This run uses the ASAP7 PDK with modified .lib files. The gates' delay, capacitance and power values were changed, so the results differ from those of the original ASAP7. The other PDK files (.lef, .gds, wire RC) are unchanged.

[src/rtl/serial_adder_pkg.sv]
// Shared definitions for the bit-serial adder: FSM state encoding, counter
// sizing and the half-adder primitive the bit cell is built from.
package serial_adder_pkg;

    typedef logic [1:0] state_t;

    localparam state_t ST_IDLE = 2'd0;
    localparam state_t ST_RUN  = 2'd1;
    localparam state_t ST_DONE = 2'd2;

    // Bit counter only has to reach WIDTH-1; keep at least one bit.
    function automatic int cnt_width(input int w);
        return (w < 2) ? 1 : $clog2(w);
    endfunction

    // Returns {carry, sum}.
    function automatic logic [1:0] half_add(input logic x, input logic y);
        return {x & y, x ^ y};
    endfunction

endpackage

[src/rtl/serial_adder_if.sv]
// Start/done handshake and operand/result bus of the serial adder.
// SERIAL_ADDER_OVF_EN adds the signed-overflow flag ovf.
interface serial_adder_if #(
    parameter int WIDTH = 8
);
    logic             start;
    logic [WIDTH-1:0] a;
    logic [WIDTH-1:0] b;
    logic             cin;
    logic             busy;
    logic             done;
    logic [WIDTH-1:0] sum;
    logic             cout;
`ifdef SERIAL_ADDER_OVF_EN
    logic             ovf;

    modport master (output start, a, b, cin, input busy, done, sum, cout, ovf);
    modport slave  (input start, a, b, cin, output busy, done, sum, cout, ovf);
`else
    modport master (output start, a, b, cin, input busy, done, sum, cout);
    modport slave  (input start, a, b, cin, output busy, done, sum, cout);
`endif
endinterface

[src/rtl/serial_fa_cell.sv]
// Combinational full-adder bit cell: two half adders plus an OR on the carries.
module serial_fa_cell
    import serial_adder_pkg::*;
(
    input  logic a_i,
    input  logic b_i,
    input  logic c_i,
    output logic s_o,
    output logic c_o
);
    logic [1:0] ha0;
    logic [1:0] ha1;

    always_comb begin
        ha0 = half_add(a_i, b_i);
        ha1 = half_add(ha0[0], c_i);
        s_o = ha1[0];
        c_o = ha0[1] | ha1[1];
    end
endmodule

[src/rtl/serial_adder.sv]
// Bit-serial WIDTH-bit adder, LSB first, one bit per clock, start/done handshake.
// Optional signed-overflow output enabled by SERIAL_ADDER_OVF_EN.
module serial_adder
    import serial_adder_pkg::*;
#(
    parameter int WIDTH = 8
) (
    input  logic          clk,
    input  logic          rst_n,
    serial_adder_if.slave bus
);
    localparam int CNT_W = cnt_width(WIDTH);

    state_t             state_q, state_d;
    logic [CNT_W-1:0]   cnt_q;
    logic [WIDTH-1:0]   a_sh_q;
    logic [WIDTH-1:0]   b_sh_q;
    logic [WIDTH-1:0]   sum_q;
    logic               c_q;
    logic               cout_q;
    logic               fa_s;
    logic               fa_c;
    logic               last_bit;
    logic               accept;
    logic               busy;
    logic               done;

    assign last_bit = (cnt_q == CNT_W'(WIDTH - 1));
    assign accept   = bus.start && (state_q == ST_IDLE || state_q == ST_DONE);

    serial_fa_cell u_fa (
        .a_i (a_sh_q[0]),
        .b_i (b_sh_q[0]),
        .c_i (c_q),
        .s_o (fa_s),
        .c_o (fa_c)
    );

    always_ff @(posedge clk or negedge rst_n) begin
        if (!rst_n) state_q <= ST_IDLE;
        else        state_q <= state_d;
    end

    always_comb begin
        state_d = state_q;
        unique case (state_q)
            ST_IDLE: if (bus.start) state_d = ST_RUN;
            ST_RUN:  if (last_bit)  state_d = ST_DONE;
            ST_DONE: state_d = bus.start ? ST_RUN : ST_IDLE;
            default: state_d = ST_IDLE;
        endcase
    end

    always_comb begin
        busy = (state_q == ST_RUN);
        done = (state_q == ST_DONE);
    end

    // Sum bits enter at the MSB so that after WIDTH shifts bit 0 sits at sum[0].
    always_ff @(posedge clk or negedge rst_n) begin
        if (!rst_n) begin
            cnt_q  <= '0;
            a_sh_q <= '0;
            b_sh_q <= '0;
            sum_q  <= '0;
            c_q    <= 1'b0;
            cout_q <= 1'b0;
        end else if (accept) begin
            a_sh_q <= bus.a;
            b_sh_q <= bus.b;
            c_q    <= bus.cin;
            cnt_q  <= '0;
        end else if (state_q == ST_RUN) begin
            sum_q  <= {fa_s, sum_q[WIDTH-1:1]};
            a_sh_q <= {1'b0, a_sh_q[WIDTH-1:1]};
            b_sh_q <= {1'b0, b_sh_q[WIDTH-1:1]};
            c_q    <= fa_c;
            if (last_bit) begin
                cnt_q  <= '0;
                cout_q <= fa_c;
            end else begin
                cnt_q  <= cnt_q + 1'b1;
            end
        end
    end

`ifdef SERIAL_ADDER_OVF_EN
    logic ovf_q;

    // On the MSB, c_q is the carry into the MSB and fa_c the carry out of it.
    always_ff @(posedge clk or negedge rst_n) begin
        if (!rst_n)                                         ovf_q <= 1'b0;
        else if (!accept && state_q == ST_RUN && last_bit) ovf_q <= c_q ^ fa_c;
    end

    assign bus.ovf = ovf_q;
`endif

    assign bus.busy = busy;
    assign bus.done = done;
    assign bus.sum  = sum_q;
    assign bus.cout = cout_q;
endmodule

[src/flat_wrapper.sv]
// flat-port wrapper written by rule: the top's interface ports become plain ports
module serial_adder_flat import serial_adder_pkg::*;
#(
    parameter int WIDTH = 8
)
  (clk, rst_n, bus_start, bus_a, bus_b, bus_cin, bus_busy, bus_done, bus_sum, bus_cout);
  serial_adder_if #(.WIDTH(WIDTH)) bus_i ();
  input  logic clk;
  input  logic rst_n;
  input wire logic [$bits(bus_i.start)-1:0] bus_start;
  input wire logic [$bits(bus_i.a)-1:0] bus_a;
  input wire logic [$bits(bus_i.b)-1:0] bus_b;
  input wire logic [$bits(bus_i.cin)-1:0] bus_cin;
  output wire logic [$bits(bus_i.busy)-1:0] bus_busy;
  output wire logic [$bits(bus_i.done)-1:0] bus_done;
  output wire logic [$bits(bus_i.sum)-1:0] bus_sum;
  output wire logic [$bits(bus_i.cout)-1:0] bus_cout;
  assign bus_i.start = bus_start;
  assign bus_i.a = bus_a;
  assign bus_i.b = bus_b;
  assign bus_i.cin = bus_cin;
  assign bus_busy = bus_i.busy;
  assign bus_done = bus_i.done;
  assign bus_sum = bus_i.sum;
  assign bus_cout = bus_i.cout;
  serial_adder #(.WIDTH(WIDTH)) u_core (.clk(clk), .rst_n(rst_n), .bus(bus_i));
endmodule
[config.mk]
export PLATFORM = asap7
export DESIGN_NAME = serial_adder_flat
export DESIGN_NICKNAME = d
export VERILOG_FILES = /design/src/rtl/serial_adder_pkg.sv /design/src/rtl/serial_adder_if.sv /design/src/rtl/serial_fa_cell.sv /design/src/rtl/serial_adder.sv /design/src/flat_wrapper.sv
export SDC_FILE = /design/constraint.sdc
export NUM_CORES = 1
export LEC_CHECK = 0
export ABC_AREA = 0
export BUFFER_PORTS_ARGS = -buffer_cell BUFx4_ASAP7_75t_R
export CAP_MARGIN = 20
export CORE_MARGIN = 1
export CORE_UTILIZATION = 45
export CORNER = WC
export DETAILED_ROUTE_END_ITERATION = 10
export PLACE_DENSITY = 0.79
export SYNTH_ARGS = -nofsm -noshare
export SYNTH_HDL_FRONTEND = slang
export SYNTH_HIERARCHICAL = 1
export SYNTH_MINIMUM_KEEP_SIZE = 0
export SYNTH_SLANG_ARGS = --single-unit
export WC_NLDM_LIB_FILES = /design/modified/asap7sc7p5t_AO_RVT_SS_nldm_211120.lib /design/modified/asap7sc7p5t_INVBUF_RVT_SS_nldm_220122.lib /design/modified/asap7sc7p5t_OA_RVT_SS_nldm_211120.lib /design/modified/asap7sc7p5t_SIMPLE_RVT_SS_nldm_211120.lib /design/modified/asap7sc7p5t_SEQ_RVT_SS_nldm_220123.lib
[constraint.sdc]
# times in ps, capacitances in fF
create_clock -name clk -period 755 [get_ports clk]
set_input_delay 226.5 -clock clk [delete_from_list [all_inputs] [get_ports clk]]
set_output_delay 226.5 -clock clk [all_outputs]
set_load 5 [all_outputs]
[asap7_excerpts/config.mk]
# Excerpt of asap7/config.mk
# A value set with ?= is a default, which the design's own settings replace.
export DONT_USE_CELLS          = *x1p*_ASAP7* *xp*_ASAP7*
export DONT_USE_CELLS          += SDF* ICG*
export PLACE_DENSITY ?= 0.60
export MIN_ROUTING_LAYER       ?= M2
export MIN_CLK_ROUTING_LAYER   ?= M4
export MAX_ROUTING_LAYER       ?= M7
[asap7_excerpts/tech.lef]
# Excerpt of asap7/lef/asap7_tech_1x_201209.lef
LAYER M1
  TYPE ROUTING ;
  DIRECTION VERTICAL ;
  PITCH 0.036 ;
  WIDTH 0.018 ;
END M1
LAYER M2
  TYPE ROUTING ;
  DIRECTION HORIZONTAL ;
  WIDTH 0.018 ;
  PITCH 0.045 0.036 ;
END M2
LAYER M3
  TYPE ROUTING ;
  DIRECTION VERTICAL ;
  PITCH 0.036 ;
  WIDTH 0.018 ;
END M3
LAYER M4
  TYPE ROUTING ;
  DIRECTION HORIZONTAL ;
  PITCH 0.048 ;
  WIDTH 0.024 ;
END M4
LAYER M5
  TYPE ROUTING ;
  DIRECTION VERTICAL ;
  PITCH 0.048 ;
  WIDTH 0.024 ;
END M5
LAYER M6
  TYPE ROUTING ;
  DIRECTION HORIZONTAL ;
  PITCH 0.064 ;
  WIDTH 0.032 ;
END M6
LAYER M7
  TYPE ROUTING ;
  DIRECTION VERTICAL ;
  PITCH 0.064 ;
  WIDTH 0.032 ;
  TYPE ROUTING ;
  DIRECTION VERTICAL ;
END M7
# Excerpt of asap7/lef/asap7sc7p5t_28_R_1x_220121a.lef
SITE asap7sc7p5t
  CLASS CORE ;
  SIZE 0.054 BY 0.270 ;
END asap7sc7p5t
[asap7_excerpts/setRC.tcl]
# Excerpt of asap7/setRC.tcl
# Resistance in kohm and capacitance in fF, per um of wire. Final timing uses extracted values instead.
set_layer_rc -layer M2 -resistance 4.62311E-02 -capacitance 1.84542E-01
set_layer_rc -layer M3 -resistance 3.63251E-02 -capacitance 1.53955E-01
set_layer_rc -layer M4 -resistance 2.03083E-02 -capacitance 1.89434E-01
set_layer_rc -layer M5 -resistance 1.93005E-02 -capacitance 1.71593E-01
set_layer_rc -layer M6 -resistance 1.18619E-02 -capacitance 1.76146E-01
set_layer_rc -layer M7 -resistance 1.25311E-02 -capacitance 1.47030E-01
set_wire_rc -signal -resistance 3.23151E-02 -capacitance 1.73323E-01
set_wire_rc -clock -resistance 5.13971E-02 -capacitance 1.44549E-01
[asap7_excerpts/modified/cells.lib]
/* modified .lib (not the original values) */
/* An excerpt, not the whole library; the values are the modified ones that the flow read. It holds,
   for a selection of cell families, the type with the most total area after synthesis (run 1). It
   also covers part of the worst setup path after synthesis (run 1). Delay tables are given for some
   arcs of that path, cut to the rows and columns near its slews and loads. Further tables are
   examples, with their first few index points only. All files have the units and conditions of the
   first. Everything else is left out. */
/* /design/modified/asap7sc7p5t_AO_RVT_SS_nldm_211120.lib (modified) */
library (asap7sc7p5t_AO_RVT_SS_nldm_211120) {
  delay_model : table_lookup;
  capacitive_load_unit (1,ff);
  leakage_power_unit : "1pW";
  time_unit : "1ps";
  voltage_unit : "1V";
  nom_voltage : 0.63;
  lu_table_template (delay_template_7x7_x1) {
    variable_1 : input_net_transition;
    variable_2 : total_output_net_capacitance;
  }
  power_lut_template (power_template_7x7_x1) {
    variable_1 : input_transition_time;
    variable_2 : total_output_net_capacitance;
  }
  cell (AO21x1_ASAP7_75t_R) {
    area : 0.08748;
    leakage_power () {
      value : 638.228;
    }
    pin (Y) {
      direction : output;
      function : "(A1 * A2) + (B)";
      timing () {
        related_pin : "A1";
        timing_sense : positive_unate;
        timing_type : combinational;
        cell_rise (delay_template_7x7_x1) {
          index_1 ("5, 10");
          index_2 ("0.72, 1.44, 2.88");
          values ( \
            "30.1724, 36.5929, 48.4219", \
            "31.7164, 38.1407, 49.968" \
          );
        }
      }
      internal_power () {
        related_pin : "B";
        when : "(!A1 * !A2)";
        rise_power (power_template_7x7_x1) {
          index_1 ("5, 10, 20");
          index_2 ("0.72, 1.44");
          values ( \
            "0.0858701, 0.088687", \
            "0.0833827, 0.0863087", \
            "0.0788094, 0.0813983" \
          );
        }
      }
    }
    pin (A1) {
      direction : input;
      capacitance : 0.39617;
    }
    pin (A2) {
      direction : input;
      capacitance : 0.406754;
    }
    pin (B) {
      direction : input;
      capacitance : 0.407439;
    }
  }
}
/* /design/modified/asap7sc7p5t_INVBUF_RVT_SS_nldm_220122.lib (modified) */
library (asap7sc7p5t_INVBUF_RVT_SS_nldm_211120) {
  lu_table_template (delay_template_7x7_x1) {
    variable_1 : input_net_transition;
    variable_2 : total_output_net_capacitance;
  }
  cell (BUFx2_ASAP7_75t_R) {
    area : 0.0729;
    leakage_power () {
      value : 1678.45;
    }
    pin (Y) {
      direction : output;
      function : "A";
      timing () {
        related_pin : "A";
        timing_sense : positive_unate;
        timing_type : combinational;
        cell_fall (delay_template_7x7_x1) {
          index_1 ("40, 80");
          index_2 ("2.88, 5.76, 11.52");
          values ( \
            "49.1101, 57.7657, 73.5525", \
            "61.6561, 70.6449, 86.6837" \
          );
        }
      }
    }
    pin (A) {
      direction : input;
      capacitance : 0.531825;
    }
  }
  cell (INVx1_ASAP7_75t_R) {
    area : 0.04374;
    leakage_power () {
      value : 466.724;
    }
    pin (Y) {
      direction : output;
      function : "!A";
      timing () {
        related_pin : "A";
        timing_sense : negative_unate;
        timing_type : combinational;
        cell_rise (delay_template_7x7_x1) {
          index_1 ("5, 10, 20");
          index_2 ("0.72, 1.44, 2.88");
          values ( \
            "7.94882, 11.6986, 19.103", \
            "9.3644, 13.1401, 20.5529", \
            "12.168, 16.023, 23.4525" \
          );
        }
      }
    }
    pin (A) {
      direction : input;
      capacitance : 0.480376;
    }
  }
}
/* /design/modified/asap7sc7p5t_OA_RVT_SS_nldm_211120.lib (modified) */
library (asap7sc7p5t_OA_RVT_SS_nldm_211120) {
  lu_table_template (delay_template_7x7_x1) {
    variable_1 : input_net_transition;
    variable_2 : total_output_net_capacitance;
  }
  cell (OA21x2_ASAP7_75t_R) {
    area : 0.10206;
    leakage_power () {
      value : 1397.58;
    }
    pin (Y) {
      direction : output;
      function : "(A1 * B) + (A2 * B)";
      timing () {
        related_pin : "A1";
        timing_sense : positive_unate;
        timing_type : combinational;
        cell_rise (delay_template_7x7_x1) {
          index_1 ("5, 10");
          index_2 ("1.44, 2.88, 5.76");
          values ( \
            "34.1229, 40.6794, 52.1231", \
            "35.8531, 42.4186, 53.866" \
          );
        }
      }
    }
    pin (A1) {
      direction : input;
      capacitance : 0.461705;
    }
    pin (A2) {
      direction : input;
      capacitance : 0.488632;
    }
    pin (B) {
      direction : input;
      capacitance : 0.478447;
    }
  }
}
/* /design/modified/asap7sc7p5t_SIMPLE_RVT_SS_nldm_211120.lib (modified) */
library (asap7sc7p5t_SIMPLE_RVT_SS_nldm_211120) {
  lu_table_template (delay_template_7x7_x1) {
    variable_1 : input_net_transition;
    variable_2 : total_output_net_capacitance;
  }
  power_lut_template (power_template_7x7_x1) {
    variable_1 : input_transition_time;
    variable_2 : total_output_net_capacitance;
  }
  cell (AND2x2_ASAP7_75t_R) {
    area : 0.08748;
    pin (Y) {
      direction : output;
      function : "(A * B)";
      timing () {
        related_pin : "A";
        timing_sense : positive_unate;
        timing_type : combinational;
        cell_fall (delay_template_7x7_x1) {
          index_1 ("20, 40");
          index_2 ("2.88, 5.76");
          values ( \
            "47.1896, 56.7322", \
            "55.9838, 65.5639" \
          );
        }
      }
    }
    pin (A) {
      direction : input;
      capacitance : 0.425121;
    }
    pin (B) {
      direction : input;
      capacitance : 0.465869;
    }
  }
  cell (AND3x1_ASAP7_75t_R) {
    area : 0.08748;
    leakage_power () {
      value : 1236.4;
    }
    pin (Y) {
      direction : output;
      function : "(A * B * C)";
      internal_power () {
        related_pin : "C";
        rise_power (power_template_7x7_x1) {
          index_1 ("5, 10, 20");
          index_2 ("0.72, 1.44, 2.88");
          values ( \
            "0.0840018, 0.0871234, 0.090333", \
            "0.0819971, 0.0850493, 0.0882558", \
            "0.0792046, 0.0820636, 0.0852012" \
          );
        }
      }
    }
    pin (A) {
      direction : input;
      capacitance : 0.521235;
    }
    pin (B) {
      direction : input;
      capacitance : 0.485576;
    }
    pin (C) {
      direction : input;
      capacitance : 0.484826;
    }
  }
  cell (FAx1_ASAP7_75t_R) {
    area : 0.20412;
    leakage_power () {
      value : 1810.66;
    }
    pin (CON) {
      direction : output;
      function : "(!A * !B) + (!A * !CI) + (!B * !CI)";
      timing () {
        related_pin : "A";
        timing_sense : negative_unate;
        timing_type : combinational;
        cell_rise (delay_template_7x7_x1) {
          index_1 ("5, 10, 20");
          index_2 ("0.72, 1.44");
          values ( \
            "35.6996, 47.1203", \
            "37.785, 49.2406", \
            "41.4685, 52.9648" \
          );
        }
      }
    }
    pin (SN) {
      direction : output;
      function : "(A * B * !CI) + (A * !B * CI) + (!A * B * CI) + (!A * !B * !CI)";
    }
    pin (A) {
      direction : input;
      capacitance : 1.76549;
    }
    pin (B) {
      direction : input;
      capacitance : 1.93176;
    }
    pin (CI) {
      direction : input;
      capacitance : 1.46591;
    }
  }
  cell (NAND2x1_ASAP7_75t_R) {
    area : 0.08748;
    leakage_power () {
      value : 489.552;
    }
    pin (Y) {
      direction : output;
      function : "(!A) + (!B)";
      timing () {
        related_pin : "A";
        timing_sense : negative_unate;
        timing_type : combinational;
        cell_rise (delay_template_7x7_x1) {
          index_1 ("5, 10, 20");
          index_2 ("0.72, 1.44, 2.88");
          values ( \
            "11.775, 15.5087, 22.8188", \
            "13.0684, 16.8342, 24.1746", \
            "15.8513, 19.5942, 26.9349" \
          );
        }
      }
    }
    pin (A) {
      direction : input;
      capacitance : 0.739919;
    }
    pin (B) {
      direction : input;
      capacitance : 0.739555;
    }
  }
  cell (NOR2x1_ASAP7_75t_R) {
    area : 0.08748;
    leakage_power () {
      value : 568.063;
    }
    pin (Y) {
      direction : output;
      function : "(!A * !B)";
      timing () {
        related_pin : "A";
        timing_sense : negative_unate;
        timing_type : combinational;
        cell_rise (delay_template_7x7_x1) {
          index_1 ("5, 10, 20");
          index_2 ("0.72, 1.44");
          values ( \
            "11.7135, 15.6196", \
            "13.0845, 17.0196", \
            "15.4578, 19.4223" \
          );
        }
      }
    }
    pin (A) {
      direction : input;
      capacitance : 1.01542;
    }
    pin (B) {
      direction : input;
      capacitance : 1.03211;
    }
  }
  cell (OR3x1_ASAP7_75t_R) {
    area : 0.08748;
    leakage_power () {
      value : 913.322;
    }
    pin (Y) {
      direction : output;
      function : "(A) + (B) + (C)";
      timing () {
        related_pin : "A";
        timing_sense : positive_unate;
        timing_type : combinational;
        cell_rise (delay_template_7x7_x1) {
          index_1 ("5, 10, 20");
          index_2 ("0.72, 1.44");
          values ( \
            "20.2133, 25.3341", \
            "22.0458, 27.1917", \
            "25.7002, 30.8189" \
          );
        }
      }
    }
    pin (A) {
      direction : input;
      capacitance : 0.42836;
    }
    pin (B) {
      direction : input;
      capacitance : 0.398504;
    }
    pin (C) {
      direction : input;
      capacitance : 0.398911;
    }
  }
  cell (TIEHIx1_ASAP7_75t_R) {
    area : 0.04374;
    leakage_power () {
      value : 0.575545;
    }
    pin (H) {
      direction : output;
      function : "1";
    }
  }
}
/* /design/modified/asap7sc7p5t_SEQ_RVT_SS_nldm_220123.lib (modified) */
library (asap7sc7p5t_SEQ_RVT_SS_nldm_220123) {
  lu_table_template (delay_template_7x7) {
    variable_1 : input_net_transition;
    variable_2 : total_output_net_capacitance;
  }
  power_lut_template (passive_power_template_7x1) {
    variable_1 : input_transition_time;
  }
  cell (DFFASRHQNx1_ASAP7_75t_R) {
    area : 0.37908;
    leakage_power () {
      value : 1801.98;
    }
    pin (QN) {
      direction : output;
      function : "IQN";
      timing () {
        related_pin : "CLK";
        timing_sense : non_unate;
        timing_type : rising_edge;
        cell_fall (delay_template_7x7) {
          index_1 ("5, 10");
          index_2 ("2.88, 5.76, 11.52");
          values ( \
            "114.283, 136.888, 172.821", \
            "116.325, 138.915, 174.887" \
          );
        }
      }
    }
    pin (CLK) {
      direction : input;
      capacitance : 0.460021;
      internal_power () {
        when : "(!D * !RESETN * !SETN * !QN)";
        rise_power (passive_power_template_7x1) {
          index_1 ("5, 10, 20");
          values ( \
            "0.26958, 0.267584, 0.264422" \
          );
        }
      }
    }
    pin (D) {
      direction : input;
      capacitance : 0.55948;
    }
    pin (RESETN) {
      direction : input;
      capacitance : 0.746267;
    }
    pin (SETN) {
      direction : input;
      capacitance : 1.08799;
    }
    ff (IQN,IQNN) {
      clear : "!SETN";
      clocked_on : "CLK";
      next_state : "!D";
      preset : "!RESETN";
    }
  }
}
The following results are with the modified .lib, not the original.
# Word level (Yosys, flattened, before mapping)

Cells that the tools add are included.

Bits in registers: 31
Input bits: 20
Output and inout port bits: 11
Logic and storage cells: 39

Add/sub/neg operators: 1
Equality and inequality tests: 5
Multiplexer cells: 13
Bitwise operators: 6
Reductions and logical operators: 7

Operators by type and width:

| operator              | number |
|---|---|
| $mux W8               | 4 |
| $mux W3               | 3 |
| $pmux W2 S3           | 1 |
| $mux W2               | 2 |
| $reduce_and A2 Y1     | 2 |
| $add A3 B1 Y3 const B | 1 |
| $eq A3 B3 Y1 const B  | 1 |
| $mux W1               | 3 |
| $reduce_and A3 Y1     | 1 |
| $and A1 B1 Y1         | 2 |
| $eq A2 B1 Y1 const B  | 1 |
| $eq A2 B2 Y1 const B  | 1 |
| $logic_not A2 Y1      | 1 |
| $ne A2 B1 Y1 const B  | 1 |
| $ne A2 B2 Y1 const B  | 1 |
| $reduce_bool A2 Y1    | 1 |
| $xor A1 B1 Y1         | 2 |
| $logic_and A1 B1 Y1   | 1 |
| $logic_or A1 B1 Y1    | 1 |
| $not A1 Y1            | 1 |
| $or A1 B1 Y1          | 1 |

# Longest topological paths before layout

Gate-level depths: netlist (run 1).

Depth in word-level cells: 5
Mapped depth: 6
Mapped depth without buffers: 5

# Hierarchy

The synthesis (run 1) kept the hierarchy.

By module, submodules not included:

| module         | times used | cells an instance | area an instance (um^2) | seq. area each (um^2) |
|---|---|---|---|---|
| serial_adder   | 1          | 161               | 23.168                  | 11.751 |
| serial_fa_cell | 1          | 3                 | 0.350                   | 0.000 |

# Worst setup path after synthesis (run 1)

No wires, ideal clock.

Kind: reg-to-output
Start: register u_core.state_q[0]
End: output bus_done
Data arrival time: 247.8 ps
Data required time: 528.5 ps
Setup slack: 280.7 ps
Stages on the path, launching flop included: 3
Path buffers: 1
Cell sequence: DFFASRHQNx1 BUFx2 AND2x2

Cells in the longest elaborated chain, start to end: 1

RTL lines:

| element                | RTL line           | source |
|---|---|---|
| from (decl)            | serial_adder.sv:14 | `state_t state_q, state_d;` |
| from (signal assigned) | serial_adder.sv:41 | `else state_q <= state_d;` |
| $eq A2 B2 Y1           | serial_adder.sv:56 | `done = (state_q == ST_DONE);` |
| to (decl)              | flat_wrapper.sv:15 | `output wire logic [$bits(bus_i.done)-1:0] bus_done;` |

No other way between the ends.

# Worst setup path in the final report (run 1)

Start: register u_core.state_q[1]
End: output bus_busy

Cells in the longest elaborated chain, start to end: 1

RTL lines:

| element      | RTL line           | source |
|---|---|---|
| $eq A2 B1 Y1 | serial_adder.sv:55 | `busy = (state_q == ST_RUN);` |
| to (decl)    | flat_wrapper.sv:14 | `output wire logic [$bits(bus_i.busy)-1:0] bus_busy;` |

No other way between the ends.

# Use of the excerpt's cells after synthesis (run 1)

Cells by type:

| cell type        | number | area (um^2) |
|---|---|---|
| DFFASRHQNx1      | 31     | 11.751 |
| AO21x1           | 19     | 1.662 |
| AND3x1           | 15     | 1.312 |
| NOR2x1           | 13     | 1.137 |
| OA21x2           | 9      | 0.919 |
| OR3x1            | 9      | 0.787 |
| INVx1            | 17     | 0.744 |
| BUFx2            | 10     | 0.729 |
| NAND2x1          | 3      | 0.262 |
| FAx1             | 1      | 0.204 |
| AND2x2           | 1      | 0.087 |
| TIEHIx1          | 1      | 0.044 |
| other types (13) | 35     | 3.878 |
| all cells        | 164    | 23.518 |

# Slew, load and delay along the worst setup path after synthesis (run 1)

No wires, ideal clock.

Kind: reg-to-output
Clock arrival at the launching flip-flop: 0.0 ps

Arc by arc:

| cell type   | arc       | transitions  | input slew (ps) | fanout | load (fF) | cell delay (ps) | arrival at the output (ps) |
|---|---|---|---|---|---|---|---|
| DFFASRHQNx1 | CLK -> QN | rise -> fall | 0.0             | 6      | 4.23      | 122.8           | 122.8 |
| BUFx2       | A -> Y    | fall -> fall | 80.0            | 10     | 4.04      | 65.3            | 188.1 |
| AND2x2      | A -> Y    | fall -> fall | 32.5            | 1      | 5.00      | 59.7            | 247.8 |

Data arrival time: 247.8 ps
Data required time: 528.5 ps
Setup slack: 280.7 ps

The following results are with the modified .lib, not the original.
==> metrics.yaml, run 1 <==
clock_network:
  clkSlewWorstSetupHoldPaths_ps: 50
  clock_latency_ps: 84
  htree_levels: 2
  postCtsHoldBufs: 0
  cts_root_buf: "BUFx2"
  cts_resized: 0
  numCtsBuffers: 5
  cts_tree: "done"
  cts.sinks: 31
  clockBufferDepth: 2
  cts_setup_buffers: 0
grt:
  grt_max_degree: 32
  grt_pass1_vias: 1519
  grt_overflow: 0
  track_usage_pct: 5.93
  grt_pass1_wl_um: 641
final_layout:
  final_util_pct: 56.4
  nets: 236
  final_cell_mix: "DFFASRHQNx1 (31), TIEHIx1 (31), BUFx4 (30)"
  area_delta_synth_final_pct: 21.0
  diodes: 0
  design_area_um2: 28.5
  nFillCells: 300
  drive_above_1_share_pct: 26.9
route:
  first_pass_iters: 2
  wl_um: 380
  drc: 0
  ant_nets: 0
  vias: 1595
  routedWlPerCell_um: 1.42
  drt_iter0_drc: 43
  vias_per_cell: 5.95
timing:
  period_share_pct: 89.5
  slew_violations: 0
  fin_tns_setup_ps: 0
  fin_skew_ps: 8.65
  relSlewSlack_pct: 33.0
  period_needed_ps: 676
  whs_ps: 93.0
  fmaxAchievable_ghz: 1.48
  setup_slack_ps: 79.2
  worst_pin_slew_ps: 214
  rsz0062_at_grt: "no"
  setup_viol: 0
  finalHoldViolCount: 0
power:
  internal-power_mw: 0.157
  p_per_area_nw_per_um2: 8160
  ir_drop_v: 0.00146
  power.share.switching_pct: 32.5
  p_leak_nw: 152
  pwr-share-comb_pct: 51.3
  p_seq_share_pct: 39.7
  p_clk_share_pct: 9.1
  p_switching_mw: 0.0755
logic_synthesis:
  synthDistinctLibCells: 25
  yosys_warnings: 34
  yosysSeqAreaShare_pct: 50.0
  yosysTopAreaCell: "DFFASRHQNx1"
  netlist_area_um2: 23.5
  synth.area.top_cells: "DFFASRHQNx1 (50%), AO21x1 (7.1%), AOI21x1 (6.4%), AND3x1 (5.6%), NOR2x1 (4.8%)"
  yosys_register_bits: 31
  synth_cells: 164
  synth_top_area_share_pct: 50.0
  synth.avg_cell_area_um2: 0.143
floorplanning:
  ios: 31
  coreArea_um2: 50.4
  start_util_pct: 46.6
  die_w_um: 9.23
  die_y_um: 9.23
  row_count: 26
  dieArea_um2: 85.2
worst_setup_path:
  critPathRequiredTime_ps: 529
  start_kind: "register"
  critPathKind: "reg -> out"
  end_kind: "output pin"
  crit_fanout: 18
  critPathArrivalTime_ps: 449
placed_design:
  io_buffer_count: 30
  gp_congestion: 0.508
  placed_cell_area_um2: 27.9
  post-place-ws_ps: 177
  dp_hpwl_um: 275
min_path:
  hp-class: "reg -> reg"
run_status:
  outcome: "completed"
flow_run:
  cap_violations: 0
critical path, cell delays in order (launching register included):
cell         delay [ps]
DFFASRHQNx1         190
NAND2x2              80
INVx5                29
BUFx4                60
routing by layer:
metal | part of all wire [%] | global-route usage, % | up-vias | routed length, um
M7 | 0 | 0 | - | 0
M6 | 0 | 0 | 0 | 0
M3 | 51 | 11.7 | 72 | 194
M4 | 6.3 | 2.23 | 23 | 24
M5 | 5.8 | 3.18 | 0 | 22
M2 | 36 | 12.0 | 898 | 138
M1 | - | - | 602 | -
synthesized netlist by cell type:
| cell type | n |
|---|---|
| DFFASRHQNx1 | 31 |
| NAND2x1 | 3 |
| AND2x2 | 1 |
| OA211x2 | 2 |
| OR2x2 | 2 |
| INVx1 | 17 |
| BUFx12f | 1 |
| NOR2x1 | 13 |
| NAND2x2 | 1 |
| BUFx3 | 5 |
| BUFx4f | 1 |
| FAx1 | 1 |
| AOI21x1 | 13 |
| AND4x1 | 1 |
| AO22x1 | 1 |
| OR3x1 | 9 |
| INVx4 | 1 |
| INVx3 | 3 |
| BUFx2 | 10 |
| AO21x1 | 19 |
| TIEHIx1 | 1 |
| AND3x1 | 15 |
| AO32x1 | 3 |
| INVx5 | 1 |
| OA21x2 | 9 |
logic make-up after synthesis:
kind of cell / Yosys count / share of synthesized area [%]
adder cells (fa/ha/maj): 1 / 0.868
AND/OR/NAND/NOR: 45 / 17.0
flip-flops: 31 / 50.0
other: 1 / 0.186
buffers and inverters: 39 / 11.5
AO/OA/AOI/OAI: 47 / 20.5
layout make-up:
type | instances | area (um^2) | share of cell area (%)
inverters | 22 | 1.15 | 4.05
tie cells | 31 | 1.36 | 4.76
clock inverters | 3 | 0.160 | 0.564
clock buffers | 5 | 0.365 | 1.28
well taps | 52 | 1.52 | 5.33
repair buffers | 31 | 3.13 | 11.0
multi-input cells | 93 | 9.03 | 31.7
flip-flops and latches | 31 | 11.8 | 41.3
flip-flops by register name, indices dropped and copies added (netlist names):
name,cells
u_core/cnt_q,3
u_core/bus.sum,8
u_core/bus.cout,1
u_core/state_q,2
u_core/c_q,1
u_core/b_sh_q,8
u_core/a_sh_q,8
final timing paths:
path | from | end | slack [ps] | cells after the start
hold / removal | u_core/a_sh_q[6]$_DFFE_PN0P_ | u_core/a_sh_q[6]$_DFFE_PN0P_ | 93 | 1
hold reg to reg | u_core/a_sh_q[6]$_DFFE_PN0P_ | u_core/a_sh_q[6]$_DFFE_PN0P_ | 93 | 1
max in group asynchronous | rst_n | u_core/bus.sum[1]$_DFFE_PN0P_ | 557 | 1
min in group asynchronous | rst_n | u_core/a_sh_q[1]$_DFFE_PN0P_ | 154 | 1
setup reg to reg | u_core/state_q[0]$_DFFE_PN0P_ | u_core/b_sh_q[7]$_DFFE_PN0P_ | 244 | 3
setup / recovery | u_core/state_q[1]$_DFFE_PN0P_ | bus_busy | 79 | 3
power groups by stage:
stage	Sequential, mW	Combinational, mW	Clock (mW)
after floorplan	0.0910	0.115	0
after global placement	0.0935	0.118	0
after global routing	0.0934	0.125	0.0227
after CTS	0.0921	0.120	0.0214
final	0.0921	0.119	0.0210
after detailed placement	0.0937	0.119	0
through the flow:
stage | cells | power [mW]
5_1_grt | 268 | 0.241
3_5_place_dp | 260 | 0.213
3_3_place_gp | 260 | 0.211
4_1_cts | 268 | 0.233
2_1_floorplan | 194 | 0.206
6_report | 268 | 0.232
Note: power is estimated with default switching activity, not from simulation.
==> run 2: changes to the inputs <==
Settings changed: HOLD_SLACK_MARGIN from default to 3.0, PLACE_DENSITY 0.79 to 0.81, SYNTH_HIERARCHICAL 1 to default, SYNTH_MINIMUM_KEEP_SIZE 0 to default.
Clock period 755 ps to 580 ps, I/O delays scaled along.
The following results are with the modified .lib, not the original.
==> run 2 against run 1 <==
Die area increased by 6.3%; register-to-register slack got worse by 130 ps; sequential power increased by 31%; routed wire length increased by 17%; largest power group unchanged; critical endpoint unchanged; highest routed layer unchanged; via count increased by 6.5%; non-clock buffer count increased by 5; utilization increased by 0.18 points.
==> metrics.yaml, run 2 <==
final_layout:
  drive_above_1_share_pct: 30.8
  design_area_um2: 30.8
  final_common_cell: "INVx1"
  area_delta_synth_final_pct: 21.1
  nets: 248
  instances_no_fill: 281
  diodes: 0
  final_cell_mix: "INVx1 (32), DFFASRHQNx1 (31), TIEHIx1 (31)"
timing:
  whs_ps: 92.1
  fin_tns_setup_ps: 0
  rsz0062_at_grt: "no"
  period_needed_ps: 552
  fin_skew_ps: 6.99
  period_share_pct: 95.2
  worst_pin_slew_ps: 150
  finalHoldViolCount: 0
  setup_viol: 0
  slew_violations: 0
  setup_slack_ps: 28.1
  relSlewSlack_pct: 53.1
  fmaxAchievable_ghz: 1.81
clock_network:
  htree_levels: 2
  clkSlewWorstSetupHoldPaths_ps: 51
  cts_tree: "done"
  clock_latency_ps: 85
  cts.sinks: 31
  numCtsBuffers: 5
  cts_root_buf: "BUFx2"
  postCtsHoldBufs: 0
  clockBufferDepth: 2
grt:
  grt_overflow: 0
  grt_max_degree: 32
  grt_pass1_wl_um: 704
  grt_pass1_vias: 1573
  track_usage_pct: 6.33
worst_setup_path:
  end_kind: "output pin"
  crit_slowest_cell: "DFFASRHQNx1"
  crit_fanout: 16
  critPathMaxStageDelay_ps: 147
  path_buf_inv: 3
  critPathArrivalTime_ps: 378
  cp_top_family: "flip-flops"
  crit_chain: "INVx3, NAND2x1, INVx1, BUFx4"
  critPathRequiredTime_ps: 406
  start_kind: "register"
  critPathKind: "reg -> out"
logic_synthesis:
  netlist_area_um2: 25.4
  synth.avg_cell_area_um2: 0.148
  yosysSeqAreaShare_pct: 46.2
  synth.most_common_cell: "INVx1"
  synthArstFlopShare_pct: 100
  yosys_warnings: 1
  synth.area.top_cells: "DFFASRHQNx1 (46%), AO31x2 (12%), OR3x1 (6.9%), AND3x1 (5.9%), INVx1 (5.5%)"
  synthDistinctLibCells: 25
  yosysTopAreaCell: "DFFASRHQNx1"
  synth_cells: 172
  synth_top_area_share_pct: 46.2
  yosys_register_bits: 31
  synth_common_cells: "INVx1 (32), DFFASRHQNx1 (31), OR3x1 (20)"
  synth_ff_type: "DFFASRHQNx1"
placed_design:
  placed_cell_area_um2: 30.1
  dp_hpwl_um: 325
  post-place-ws_ps: 108
  dp_cells: 272
  gp_congestion: 0.500
  io_buffer_count: 30
floorplanning:
  die_y_um: 9.51
  start_util_pct: 46.8
  ios: 31
  dieArea_um2: 90.5
  die_w_um: 9.51
  row_count: 27
  coreArea_um2: 54.3
power:
  ir_drop_v: 0.00235
  p_leak_nw: 164
  p_per_area_nw_per_um2: 10500
route:
  vias: 1699
  routedWlPerCell_um: 1.58
  first_pass_iters: 4
  wl_um: 443
  wl_m4_um: 57
  m3WireLength_um: 200
  drt_iter0_drc: 62
  ant_nets: 0
  vias_per_cell: 6.05
  drt-m2-wl_um: 166
  routed.top_layer: "M5"
  drc: 0
min_path:
  hp-class: "reg -> reg"
flow_run:
  cap_violations: 0
run_status:
  outcome: "completed"
run 2: final cells by class:
class,count,area (um^2)
clock buffers,5,0.365
clock inverters,2,0.131
fillers,292,23.6
inverters,33,1.47
multi-input cells,89,10.6
flip-flops and latches,31,11.8
well taps,54,1.57
tie cells,31,1.36
repair buffers,36,3.50
run 2: path summary, 6_finish.rpt:
check,start,end,slack [ps],cells past startpoint
setup / recovery,u_core.state_q[0]$_DFFE_PN0P_,bus_busy,28,4
hold / removal,u_core.bus.sum[7]$_DFFE_PN0P_,u_core.bus.sum[7]$_DFFE_PN0P_,92,1
setup reg to reg,u_core.state_q[0]$_DFFE_PN0P_,u_core.b_sh_q[0]$_DFFE_PN0P_,110,4
hold reg to reg,u_core.bus.sum[7]$_DFFE_PN0P_,u_core.bus.sum[7]$_DFFE_PN0P_,92,1
max in group asynchronous,rst_n,u_core.a_sh_q[4]$_DFFE_PN0P_,437,1
min in group asynchronous,rst_n,u_core.bus.sum[5]$_DFFE_PN0P_,99,1
run 2: power breakdown:
part / switching [mW] / internal, mW / total, mW
combinational: 0.0767 / 0.0973 / 0.174
clock: 0.0170 / 0.0108 / 0.0279
sequential: 0.0112 / 0.110 / 0.121
run 2: worst reg2reg max path: stages (launching register included):
cell and delay (ps):
DFFASRHQNx1 147, BUFx2 61, BUFx2 93, OA21x2 85
AO221x1 55
run 2: kinds of logic after synthesis:
family | count (synthesis) | share of synthesized area [%]
compound gates | 43 | 25.1
buf+inv | 51 | 11.8
other cells | 1 | 0.172
fa+ha+maj | 1 | 0.803
simple gates | 45 | 15.8
flops | 31 | 46.2
run 2: metrics by stage:
stage | power (mW) | util (%)
6_report | 0.323 | 56.6
5_1_grt | 0.333 | 56.6
2_1_floorplan | 0.281 | -
3_3_place_gp | 0.292 | 55.4
3_5_place_dp | 0.295 | 55.4
4_1_cts | 0.322 | 56.4
run 2: routing by layer:
layer	track usage [%]	vias to the layer above
M3	10.9	115
M7	0	-
M4	2.66	18
M1	-	647
M5	2.45	0
M6	0	0
M2	15.3	919
run 2: repair_timing:
item                                    4_1_cts  5_1_grt
setup buffers                                 0        2
endpoints found under the setup margin        0        1
gates resized for setup                       0        0
==> run 3: changes to the inputs <==
Settings changed: CAP_MARGIN 20 to default, CELL_PAD_IN_SITES_DETAIL_PLACEMENT from default to 1, CELL_PAD_IN_SITES_GLOBAL_PLACEMENT from default to 1, CORE_UTILIZATION 45 to 41, PLACE_DENSITY 0.81 to 0.88.
The following results are with the modified .lib, not the original.
==> run 3 against run 2 <==
Setup slack better by 16 ps; routed wire length up 10%; sequential share of layout area down 0.16 points; critical path type unchanged; largest cell class unchanged.
==> metrics.yaml, run 3 (synthesis gave the netlist of run 2 again) <==
flow_run:
  cap_violations: 0
floorplanning:
  die_y_um: 9.87
  coreArea_um2: 59.2
  start_util_pct: 42.9
  dieArea_um2: 97.5
  die_w_um: 9.87
  ios: 31
  row_count: 28
grt:
  grt_overflow: 0
  grt_max_degree: 32
  track_usage_pct: 6.65
  grt_pass1_vias: 1723
  grt_pass1_wl_um: 823
final_layout:
  drive_above_1_share_pct: 30.8
  area_delta_synth_final_pct: 21.6
  diodes: 0
  final_cell_mix: "INVx1 (32), DFFASRHQNx1 (31), TIEHIx1 (31)"
  nFillCells: 401
  final_common_cell: "INVx1"
  design_area_um2: 30.9
  instances_no_fill: 283
  nets: 248
power:
  p_per_area_nw_per_um2: 10500
  ir_drop_v: 0.00216
  p_leak_nw: 166
run_status:
  outcome: "completed"
worst_setup_path:
  end_kind: "output pin"
  start_kind: "register"
  crit_chain: "INVx1, AND2x2, BUFx4"
  critPathArrivalTime_ps: 362
  critPathKind: "reg -> out"
  crit_slowest_cell: "DFFASRHQNx1"
  path_buf_inv: 2
  critPathMaxStageDelay_ps: 155
  critPathRequiredTime_ps: 406
  r2r_start: "u_core.state_q[1]$_DFFE_PN0P_"
  crit_fanout: 11
  critical_path.startpoint: "u_core.state_q[1]$_DFFE_PN0P_"
  cp_top_family: "flip-flops"
timing:
  setup_viol: 0
  fmaxAchievable_ghz: 1.86
  period_needed_ps: 536
  finalHoldViolCount: 0
  fin_tns_setup_ps: 0
  period_share_pct: 92.5
  fin_skew_ps: 9.81
  rsz0062_at_grt: "no"
  worst_pin_slew_ps: 157
  whs_ps: 92.7
  relSlewSlack_pct: 51.0
  slew_violations: 0
route:
  wl_um: 488
  routedWlPerCell_um: 1.72
  vias: 1665
  vias_per_cell: 5.88
  drt_iter0_drc: 58
  first_pass_iters: 3
  ant_nets: 0
  drc: 0
clock_network:
  numCtsBuffers: 5
  cts_root_buf: "BUFx2"
  cts_resized: 0
  clockBufferDepth: 2
  clock_latency_ps: 86
  cts_setup_buffers: 2
  postCtsHoldBufs: 0
  cts.sinks: 31
  clkSlewWorstSetupHoldPaths_ps: 54
  htree_levels: 2
  cts_tree: "done"
placed_design:
  dp_cells: 274
  placed_cell_area_um2: 30.2
  gp_congestion: 0.499
  io_buffer_count: 30
  dp_hpwl_um: 369
min_path:
  hp-class: "reg -> reg"
  hold_start: "u_core.bus.sum[7]$_DFFE_PN0P_"
[run 3: worst register-to-register path, delay by kind of cell, from the launching register on]
kind / cells / stage delay, ps
buf+inv: 2 / 106
flops: 1 / 159
compound gates: 2 / 131
[run 3: worst paths after layout]
path                            cells past startpoint  slack [ps]                            end
worst max-delay path                                3          44                       bus_done
worst min-delay path                                1          93  u_core.bus.sum[7]$_DFFE_PN0P_
worst max register to register                      4         149         u_core.c_q$_DFFE_PN0P_
worst min register to register                      1          93  u_core.bus.sum[7]$_DFFE_PN0P_
max in group asynchronous                           1         434   u_core.b_sh_q[5]$_DFFE_PN0P_
min in group asynchronous                           1         101   u_core.b_sh_q[1]$_DFFE_PN0P_
[run 3: where the power goes]
group	leakage, nW	switching (mW)	internal (mW)	total [mW]
Combinational	126	0.0786	0.0987	0.177
Clock	5.36	0.0170	0.0108	0.0278
Sequential	34.6	0.0108	0.110	0.120
[run 3: metrics by stage]
stage	utilization, %	setup WS (ps)	power, mW
after floorplan	-	126	0.281
after global routing	52.2	23.1	0.338
after detailed placement	51.0	104	0.297
final	52.2	43.8	0.326
after CTS	52.2	42.6	0.327
after global placement	51.0	111	0.293
[run 3: final cells by class]
cell class / instances / area, um^2 / area share (%)
Clock inverter: 2 / 0.131 / 0.425
Tap cell: 56 / 1.63 / 5.29
Inverter: 33 / 1.47 / 4.77
Sequential cell: 31 / 11.8 / 38.0
Timing Repair Buffer: 36 / 3.57 / 11.6
Clock buffer: 5 / 0.365 / 1.18
Tie cell: 31 / 1.36 / 4.39
Multi-Input combinational cell: 89 / 10.6 / 34.4
[run 3: routing by layer]
metal  global-route usage [%]  vias to the layer above  wire [um]
M7                          0                        -          0
M6                          0                        0          0
M5                       2.11                        0         17
M4                       2.60                       16         40
M3                       13.1                       76        237
M2                       14.7                      926        192
M1                          -                      647          -
